### config.mk
export PLATFORM = ihp-sg13g2
export DESIGN_NAME = mux2_arbiter
export DESIGN_NICKNAME = d
export VERILOG_FILES = /design/src/rtl/mux2_arbiter.sv
export SDC_FILE = /design/constraint.sdc
export NUM_CORES = 1
export LEC_CHECK = 0
export BUFFER_PORTS_ARGS = -buffer_cell sg13g2_buf_2
export CAP_MARGIN = 20
export CORE_AREA = 25 25 88 91
export DETAILED_ROUTE_END_ITERATION = 7
export DIE_AREA = 0 0 113 116
export HOLD_SLACK_MARGIN = 0.06
export PLACE_DENSITY = 0.48
export SETUP_SLACK_MARGIN = 0.5
export SYNTH_ARGS = -nofsm -noshare
export SYNTH_HDL_FRONTEND = slang
export SYNTH_SLANG_ARGS = --single-unit
### constraint.sdc
create_clock -name iCLOCK -period 1.3 [get_ports iCLOCK]
set_input_delay 0.26 -clock iCLOCK [delete_from_list [all_inputs] [get_ports iCLOCK]]
set_output_delay 0.26 -clock iCLOCK [all_outputs]
set_load 0.03 [all_outputs]
### src/rtl/mux2_arbiter.sv
// Round-robin arbiter sharing one 8-bit 2:1 byte mux between two bursting requesters.
// Optional idle-owner forced release is built only when ARB_TIMEOUT_EN is defined.
module mux2_arbiter #(
  parameter int unsigned P_TIMEOUT = 15
) (
  input  logic       iCLOCK,
  input  logic       inRESET,
  input  logic       iVALID0,
  input  logic [7:0] iDATA0,
  input  logic       iLAST0,
  output logic       oREADY0,
  input  logic       iVALID1,
  input  logic [7:0] iDATA1,
  input  logic       iLAST1,
  output logic       oREADY1,
  output logic       oVALID,
  output logic [7:0] oDATA,
  output logic       oLAST,
  input  logic       iREADY,
  output logic       oSELECT,
  output logic       oBUSY,
  output logic       oTIMEOUT
);

  localparam logic [1:0] StIdle = 2'd0;
  localparam logic [1:0] StOwn0 = 2'd1;
  localparam logic [1:0] StOwn1 = 2'd2;

  logic [1:0] stateQ, stateD;
  logic       selectQ, selectD;
  logic       lastOwnerQ, lastOwnerD;
  logic       own0, own1, ownerValid, lastXfer, forceRelease, grantDone;

  assign own0       = (stateQ == StOwn0);
  assign own1       = (stateQ == StOwn1);
  assign ownerValid = (own0 & iVALID0) | (own1 & iVALID1);
  assign lastXfer   = iREADY & ((own0 & iVALID0 & iLAST0) | (own1 & iVALID1 & iLAST1));
  assign grantDone  = lastXfer | forceRelease;

`ifdef ARB_TIMEOUT_EN
  logic [7:0] cntQ, cntD;

  // Release on the idle cycle that brings the count up to P_TIMEOUT.
  assign forceRelease = (own0 | own1) & ~ownerValid & (cntQ == 8'(P_TIMEOUT - 1));

  always_comb begin
    cntD = cntQ + 8'd1;
    if ((stateD != stateQ) || ownerValid || !(own0 | own1)) begin
      cntD = 8'd0;
    end
  end

  always_ff @(posedge iCLOCK or negedge inRESET) begin
    if (!inRESET) begin
      cntQ <= 8'd0;
    end else begin
      cntQ <= cntD;
    end
  end
`else
  logic unusedTimeout;

  assign forceRelease  = 1'b0;
  assign unusedTimeout = (P_TIMEOUT != 0);
`endif

  always_comb begin
    stateD     = stateQ;
    selectD    = selectQ;
    lastOwnerD = lastOwnerQ;
    case (stateQ)
      StIdle: begin
        // lastOwnerQ==1 means requester 0 has priority on a tie.
        if (iVALID0 && (!iVALID1 || lastOwnerQ)) begin
          stateD  = StOwn0;
          selectD = 1'b0;
        end else if (iVALID1) begin
          stateD  = StOwn1;
          selectD = 1'b1;
        end
      end
      StOwn0: begin
        if (grantDone) begin
          lastOwnerD = 1'b0;
          if (iVALID1) begin
            stateD  = StOwn1;
            selectD = 1'b1;
          end else begin
            stateD = StIdle;
          end
        end
      end
      StOwn1: begin
        if (grantDone) begin
          lastOwnerD = 1'b1;
          if (iVALID0) begin
            stateD  = StOwn0;
            selectD = 1'b0;
          end else begin
            stateD = StIdle;
          end
        end
      end
      default: stateD = StIdle;
    endcase
  end

  always_ff @(posedge iCLOCK or negedge inRESET) begin
    if (!inRESET) begin
      stateQ     <= StIdle;
      selectQ    <= 1'b0;
      lastOwnerQ <= 1'b1;
    end else begin
      stateQ     <= stateD;
      selectQ    <= selectD;
      lastOwnerQ <= lastOwnerD;
    end
  end

  assign oDATA    = selectQ ? iDATA1 : iDATA0;
  assign oLAST    = selectQ ? iLAST1 : iLAST0;
  assign oVALID   = ownerValid;
  assign oREADY0  = own0 & iREADY;
  assign oREADY1  = own1 & iREADY;
  assign oSELECT  = selectQ;
  assign oBUSY    = (stateQ != StIdle);
  assign oTIMEOUT = forceRelease;

endmodule

==> results.json, run 1 <==
{
  "outcome": "finished clean",
  "layout.nets": 122,
  "critPathCaptureType": "primary output",
  "finalSetupViolCount": 0,
  "syn2layout_area_growth_pct": 103.8,
  "grt_overflow_total": 0,
  "die_area_mm2": 0.01311,
  "seqCellArea_um2": 201.4,
  "fin_util_pct": 34.21,
  "period_minus_slack_ps": 964.4,
  "route.detailed.drc": 0,
  "slowest_delay_ps": 230,
  "drv_fanout": 0,
  "rows": 17,
  "drt-total-wl_um": 2927,
  "cts_inserted_buffers": 3,
  "numPortBuffers": 36,
  "synth.net_count": 71,
  "clk_root_buffer_cell": "buf_2",
  "via_per_inst": 5.367,
  "dr_total_vias": 526,
  "period_share_pct": 74.19,
  "ir_worst_vdd_v": 0.005565,
  "maxSlewHeadroom_pct": 92.94,
  "reg2reg_setup_slack_ps": 360,
  "cp_num_buf_inv": 1,
  "synth-seq-area-share_pct": 29.11,
  "drt-pass1-iter-count": 4,
  "synth_area_um2": 673.1,
  "taps": 0,
  "criticalPathCategory": "reg -> out",
  "ys.warnings.count": 1,
  "grt_max_degree": 9,
  "cts_tree": "built",
  "wire_per_inst_um": 29.87,
  "hold_violations": 0,
  "clockBufferDepth": 2,
  "power_density_mw_per_mm2": 937.0,
  "fmax_mhz": 1037,
  "synth_cell_types": 19,
  "clk_latency_ps": 140,
  "ant_nets": 0,
  "die_y_um": 116,
  "cp.required_ps": 1040,
  "finalClockSkew_ps": 4.052,
  "critPathMaxFanout": 7,
  "ff2ff_path_depth": 4,
  "min_path_type": "in -> async",
  "design_area_mm2": 0.001372,
  "worstPathArrival_ps": 700,
  "drive_gt1_share_pct": 62.24,
  "numClockSinks": 4,
  "final_max_slew_viol_count": 0,
  "finalWeightedCongestion": 0.6050,
  "hpwl_um": 2235,
  "grt_pass1_wl_um": 4075,
  "ctsHtreeMaxLevel": 1,
  "diodes": 0,
  "antenna_found_initial": 0,
  "coreArea_mm2": 0.004010,
  "ys_ff_latch": 4,
  "rr_startpoint": "stateQ[1]",
  "grt.total_usage_pct": 2.935,
  "die_w_um": 113,
  "p_leak_nw": 175.0,
  "crit_chain": "nor2b_2 -> and2_1 -> buf_8",
  "pin_count": 38,
  "placed_cells": 84,
  "layout.cells.non_filler": 98,
  "fill_cells": 281,
  "start_kind": "register",
  "syn_avg_cell_area_um2": 14.02,
  "clkTransAtPathRegs_ps": 30,
  "critical_path.startpoint": "stateQ[1]",
  "tightest_slew_ps": 176.9,
  "cp_top_family": "simple AND/OR/NAND/NOR gates",
  "synth_cells": 48,
  "multiInputGateArea_um2": 482.6,
  "cts_hold_buffers": 0,
  "r2r-end": "stateQ[0]",
  "max_cap_violations": 0,
  "rsz0062_at_grt": "true",
  "dpl-instance-area_mm2": 0.001025,
  "grt_pass1_vias": 546,
  "start_util_pct": 16.79,
  "cp_slowest_cell": "dfrbpq_2",
  "setup_tns_ps": 0,
  "drt_iter0_drc": 55
}
==> layer usage <==
| metal | global-route usage, % | vias up | wire length, um |
|---|---|---|---|
| Metal4 | 0 | 0 | 13 |
| Metal3 | 4.731 | 2 | 1347 |
| Metal2 | 7.243 | 253 | 1566 |
| Metal5 | 0 | - | 0 |
| Metal1 | - | 271 | - |
==> metrics by stage <==
stage	setup WS [ps]	hold WS, ps	power (mW)
floorplan	468.5	299.2	0.7130
global placement	353.4	331.1	0.8869
detailed placement	343.3	326.8	0.8852
CTS	333.0	315.9	1.208
global route	289.1	313.4	1.354
finish	335.6	315.6	1.285
==> flip-flops by register name, indices dropped and copies added (netlist names) <==
signal / flops
stateQ: 2
lastOwnerQ: 1
oSELECT: 1
==> layout by cell type, fill, tap and decap left out, types with 2 or more instances in the layout <==
| master | count |
|---|---|
| buf_2 | 27 |
| buf_8 | 14 |
| buf_1 | 9 |
| mux2_2 | 8 |
| nand2_1 | 6 |
| o21ai_1 | 4 |
| nor2b_2 | 3 |
| nand3_1 | 3 |
| dfrbpq_2 | 3 |
| nand4_1 | 2 |
| a21oi_1 | 2 |
| nand2_2 | 2 |
| inv_1 | 2 |
| buf_4 | 2 |
==> power breakdown <==
group          switching (mW)  internal (mW)  total [mW]
clock network          0.0334         0.0537      0.0872
logic                   0.382          0.510       0.892
registers              0.0481          0.258       0.307
total                   0.463          0.822        1.29
==> worst max-delay path by stage <==
stage                to  depth (start not counted)
5_1_grt         oREADY1                          3
3_3_place_gp     oVALID                          5
4_1_cts        oDATA[1]                          3
6_report        oREADY1                          3
2_1_floorplan    oVALID                          2
3_5_place_dp     oVALID                          5
==> synth_stat cells <==
library cell | instances | share of area (%)
mux2_1 | 9 | 24
nand2_1 | 8 | 8.6
dfrbpq_1 | 4 | 29
o21ai_1 | 4 | 5.4
a21oi_1 | 3 | 4.0
nand3_1 | 3 | 4.0
buf_1 | 2 | 2.2
inv_1 | 2 | 1.6
nand4_1 | 2 | 3.2
nor2b_1 | 2 | 2.7
a21o_1 | 1 | 1.9
a221oi_1 | 1 | 2.2
and2_1 | 1 | 1.3
and3_1 | 1 | 1.9
and4_1 | 1 | 2.2
nand2b_1 | 1 | 1.3
nor2_1 | 1 | 1.1
nor2b_2 | 1 | 1.9
tielo | 1 | 1.1
==> area by class of cell <==
cell class              count  area share, %
inverters                   2         0.7936
flip-flops and latches      4          14.68
repair buffers             48          46.30
multi-input cells          39          35.19
tie cells                   1         0.5291
clock buffers               4          2.513
==> logic make-up (layout without fill, tap and decap cells) <==
| group | count (synthesis) | in the layout | synth area share (%) |
|---|---|---|---|
| other | 1 | 1 | 1.078 |
| AOI/OAI and AO/OA | 9 | 9 | 13.48 |
| DFF | 4 | 4 | 29.11 |
| and+or+nand+nor | 21 | 21 | 28.30 |
| buffers and inverters | 4 | 54 | 3.774 |
| muxes | 9 | 9 | 24.26 |
==> timing repair <==
action / 4_1_cts / 5_1_grt
pin swaps: 4 / 4
setup buffers: 5 / 5
cloned: 0 / 0
setup endpoints to repair: 18 / 18
resized for setup: 24 / 10
No activity file was read; power rests on OpenSTA's default activity.
==> run 2, diff against run 1 <==
Settings changed: PLACE_DENSITY 0.48 to 0.49.
Clock period 1.3 ns to 0.86 ns, I/O delays scaled along.
==> results.json, run 2 (synthesis gave the netlist of run 1 again) <==
{
  "hold_violations": 0,
  "violations": "setup timing",
  "die_y_um": 116,
  "taps": 0,
  "grt_max_degree": 7,
  "die_area_mm2": 0.01311,
  "clk_root_buffer_cell": "buf_2",
  "route.detailed.drc": 0,
  "grt_pass1_wl_um": 4060,
  "worstPathArrival_ps": 890,
  "critPathMaxFanout": 4,
  "ant_nets": 0,
  "cts_hold_buffers": 0,
  "clkTransAtPathRegs_ps": 40,
  "cp_slowest_cell": "dfrbpq_2",
  "ir_worst_vdd_v": 0.007468,
  "finalSetupViolCount": 14,
  "drt_iter0_drc": 41,
  "post-route-worst-setup-slack_ps": -35.23,
  "ctsHtreeMaxLevel": 1,
  "hpwl_um": 2272,
  "slowest_delay_ps": 210,
  "setup_tns_ps": -314.9,
  "drt-total-wl_um": 3009,
  "diodes": 0,
  "max_cap_violations": 0,
  "reg2reg_setup_slack_ps": -40,
  "path_depth": 6,
  "p_leak_nw": 172.3,
  "wl_metal3_um": 1375,
  "grt_pass1_vias": 563,
  "final_max_slew_viol_count": 0,
  "fmax_mhz": 1117,
  "cts_inserted_buffers": 3,
  "numPortBuffers": 36,
  "fin_util_pct": 37.83,
  "finalClockSkew_ps": 8.049,
  "layout_commonest_cell": "buf_2",
  "start_util_pct": 16.79,
  "finalPower_mw": 2.269,
  "drive_gt1_share_pct": 68.27,
  "grt_overflow_total": 0,
  "rsz0062_at_grt": "true",
  "finalWeightedCongestion": 0.5903,
  "period_share_pct": 104.1,
  "dr_total_vias": 549,
  "cp_num_buf_inv": 3,
  "syn2layout_area_growth_pct": 125.3,
  "layout_common_cells": "buf_2 (29), buf_8 (18), buf_1 (10)",
  "min_path_type": "in -> async",
  "largest_reg_flops": 2,
  "maxSlewHeadroom_pct": 94.81,
  "die_w_um": 113,
  "cp.required_ps": 860,
  "critPathCaptureType": "register",
  "antenna_found_initial": 0,
  "layout.nets": 128,
  "clockBufferDepth": 2,
  "cp_top_family": "simple AND/OR/NAND/NOR gates",
  "grt.total_usage_pct": 3.014,
  "rows": 17,
  "crit_top_cell": "buf_1",
  "drt-pass1-iter-count": 3,
  "ff2ff_path_depth": 6,
  "start_kind": "register",
  "coreArea_mm2": 0.004010,
  "period_minus_slack_ps": 895.2,
  "clk_latency_ps": 140,
  "rr_startpoint": "stateQ[1]",
  "via_per_inst": 5.279,
  "crit_chain": "buf_8 -> nor2b_2 -> buf_1 -> buf_1 -> and4_1 -> a221oi_1",
  "metal2Wirelength_um": 1626,
  "tightest_slew_ps": 130.2,
  "criticalPathCategory": "reg -> reg",
  "top_register": "stateQ",
  "drv_fanout": 0,
  "wire_per_inst_um": 28.93,
  "r2r-end": "stateQ[0]",
  "cts_tree": "built",
  "outcome": "finished, violations left",
  "power_density_mw_per_mm2": 1496,
  "numClockSinks": 4,
  "pin_count": 38,
  "wl_metal4_um": 6
}
==> run 2: cell count changes in the layout (fill, tap and decap cells not counted), moves of 2 or more <==
cell | before | now
buf_8 | 14 | 18
buf_4 | 2 | 0
buf_2 | 27 | 29
nand2_2 | 2 | 5
inv_1 | 2 | 0
nand2_1 | 6 | 3
==> run 2: through the flow <==
step	cell area [um2]	instances	setup WS (ps)	hold WS [ps]
after floorplan	718.5	48	134.7	269.0
after global placement	1060	86	64.93	298.4
after detailed placement	1060	86	53.39	308.0
after CTS	1383	101	-19.82	231.3
after global routing	1517	104	-81.08	221.0
final	1517	104	-35.23	233.4
==> run 2: worst register-to-register path: cells and delay by family (launching register included) <==
family / cells / stage delay, ps
AOI/OAI and AO/OA: 1 / 60
buffers and inverters: 3 / 230
and+or+nand+nor: 2 / 250
DFF: 1 / 210
==> run 2: where the power goes <==
group          internal [mW]  switching [mW]
Combinational           1.02           0.653
Sequential             0.390          0.0739
Clock                 0.0812          0.0528
==> run 2: worst max-delay path by stage <==
stage              start        end  slack [ps]
2_1_floorplan    oSELECT   oDATA[0]         130
3_3_place_gp     iVALID0     oVALID          60
3_5_place_dp   stateQ[1]     oVALID          50
4_1_cts        stateQ[1]     oVALID         -20
5_1_grt          oSELECT   oDATA[2]         -80
6_report       stateQ[1]  stateQ[0]         -40
==> run 2: layout make-up <==
cell class              instances  area [um2]
flip-flops and latches          4       201.4
inverters                       2       18.14
clock buffers                   4       34.47
multi-input cells              39       484.4
tie cells                       1       7.258
repair buffers                 54       771.1
fillers                       264        2493
==> run 2: what timing repair did <==
action | in CTS | in global routing
setup buffers | 11 | 3
gates resized for setup | 31 | 14
pin swaps | 5 | 2
setup endpoints to repair | 18 | 18
==> run 2: per-layer routing <==
layer	up-vias	GRT usage, %	part of all wire, %
Metal5	-	0	0
Metal4	0	0	0.20
Metal3	4	4.955	46
Metal2	259	7.314	54
Metal1	286	-	-
==> run 3, diff against run 2 <==
Settings changed: GPL_ROUTABILITY_DRIVEN from default to 0, SKIP_LAST_GASP from default to 1.
==> results.json, run 3 (synthesis gave the netlist of run 1 again) <==
{
  "outcome": "finished, violations left",
  "violations": "setup timing",
  "crit_top_cell": "buf_1",
  "top_register": "stateQ",
  "pin_count": 38,
  "cp.required_ps": 860,
  "numClockSinks": 4,
  "die_w_um": 113,
  "clk_root_buffer_cell": "buf_2",
  "cts_tree": "built",
  "drt-total-wl_um": 3001,
  "tightest_slew_ps": 134.1,
  "max_cap_violations": 0,
  "place_worst_setup_slack_ps": 53.39,
  "drv_fanout": 0,
  "hold_violations": 0,
  "power_density_mw_per_mm2": 1483,
  "period_minus_slack_ps": 896.0,
  "maxSlewHeadroom_pct": 94.65,
  "layout.cells.non_filler": 104,
  "grt_overflow_total": 0,
  "cp_slowest_cell": "dfrbpq_2",
  "placed_cells": 86,
  "top_layer": "Metal4",
  "numPortBuffers": 36,
  "die_y_um": 116,
  "ctsHtreeMaxLevel": 1,
  "ir_worst_vdd_v": 0.007453,
  "drive_gt1_share_pct": 68.27,
  "grt_pass1_wl_um": 4060,
  "coreArea_mm2": 0.004010,
  "slowest_delay_ps": 210,
  "wire_per_inst_um": 28.86,
  "finalSetupViolCount": 14,
  "rows": 17,
  "criticalPathCategory": "reg -> reg",
  "drt-pass1-iter-count": 4,
  "grt.total_usage_pct": 3.014,
  "clkTransAtPathRegs_ps": 40,
  "design_area_mm2": 0.001495,
  "critPathMaxFanout": 4,
  "grt_max_degree": 7,
  "drt_iter0_drc": 31,
  "min_path_type": "in -> async",
  "p_leak_nw": 172.8,
  "wl_metal4_um": 18,
  "worstPathArrival_ps": 890,
  "finalClockSkew_ps": 7.535,
  "fmax_mhz": 1116,
  "layout_commonest_cell": "buf_2",
  "post-route-worst-setup-slack_ps": -35.97,
  "crit_chain": "buf_8 -> nor2b_2 -> buf_1 -> buf_1 -> and4_1 -> a221oi_1",
  "taps": 0,
  "cp_top_family": "simple AND/OR/NAND/NOR gates",
  "cts_inserted_buffers": 3,
  "dpl-instance-area_mm2": 0.001060,
  "dr_total_vias": 549,
  "layout_common_cells": "buf_2 (29), buf_8 (19), buf_1 (10)",
  "final_max_slew_viol_count": 0,
  "critPathCaptureType": "register",
  "period_share_pct": 104.2,
  "cp_num_buf_inv": 3,
  "clk_latency_ps": 140,
  "rsz0062_at_grt": "true",
  "ant_nets": 0,
  "wl_metal3_um": 1354,
  "metal2Wirelength_um": 1628,
  "largest_reg_flops": 2,
  "start_util_pct": 16.79,
  "die_area_mm2": 0.01311,
  "antenna_found_initial": 0,
  "clockBufferDepth": 2,
  "start_kind": "register",
  "via_per_inst": 5.279,
  "route.detailed.drc": 0,
  "syn2layout_area_growth_pct": 122.1,
  "hpwl_um": 2272,
  "diodes": 0,
  "grt_pass1_vias": 562,
  "layout.nets": 128
}
## run 3: cell types whose count changed in the layout (fill, tap and decap cells not counted)
cell | previous run | this run
buf_8 | 18 | 19
buf_16 | 1 | 0
## run 3: worst paths after layout
| path | start | end | slack (ps) | depth (start not counted) |
|---|---|---|---|---|
| setup reg to reg | stateQ[1] | stateQ[0] | -40 | 6 |
| hold reg to reg | lastOwnerQ | lastOwnerQ | 340 | 1 |
| max in group asynchronous | inRESET | stateQ[0] | 600 | 1 |
| hold / removal | inRESET | stateQ[1] | 240 | 1 |
| min in group iCLOCK | iVALID1 | stateQ[1] | 260 | 3 |
| setup / recovery | stateQ[1] | stateQ[0] | -40 | 6 |
## run 3: where the power goes
part | internal, mW | switching [mW] | total [mW]
Clock | 0.0811 | 0.0521 | 0.133
Combinational | 0.976 | 0.644 | 1.62
Sequential | 0.391 | 0.0740 | 0.465
Total | 1.45 | 0.770 | 2.22
## run 3: final cells by class
class	count	area [um2]
Fill cell	265	2515
Tie cell	1	7.258
Inverter	2	18.14
Sequential cell	4	201.4
Clock buffer	4	34.47
Timing Repair Buffer	54	749.3
Multi-Input combinational cell	39	484.4
## run 3: metal layers
| layer | vias to the layer above | GRT usage [%] |
|---|---|---|
| Metal5 | - | 0 |
| Metal4 | 0 | 0 |
| Metal3 | 7 | 4.955 |
| Metal2 | 257 | 7.314 |
| Metal1 | 285 | - |
## run 3: per-stage QoR
step | power (mW) | utilization (%) | hold WS (ps) | setup TNS, ps
3_3_place_gp | 1.410 | 26.43 | 298.4 | 0
6_report | 2.218 | 37.29 | 235.0 | -314.0
2_1_floorplan | 1.100 | - | 269.0 | 0
3_5_place_dp | 1.410 | 26.43 | 308.0 | 0
5_1_grt | 2.332 | 37.29 | 221.0 | -1072
4_1_cts | 1.982 | 34.48 | 231.3 | -92.24
## run 3: what timing repair did
item,4_1_cts,5_1_grt
pin swaps,4,3
setup endpoints to repair,18,18
setup buffers,11,3
gates resized for setup,31,13
hold buffers,0,0
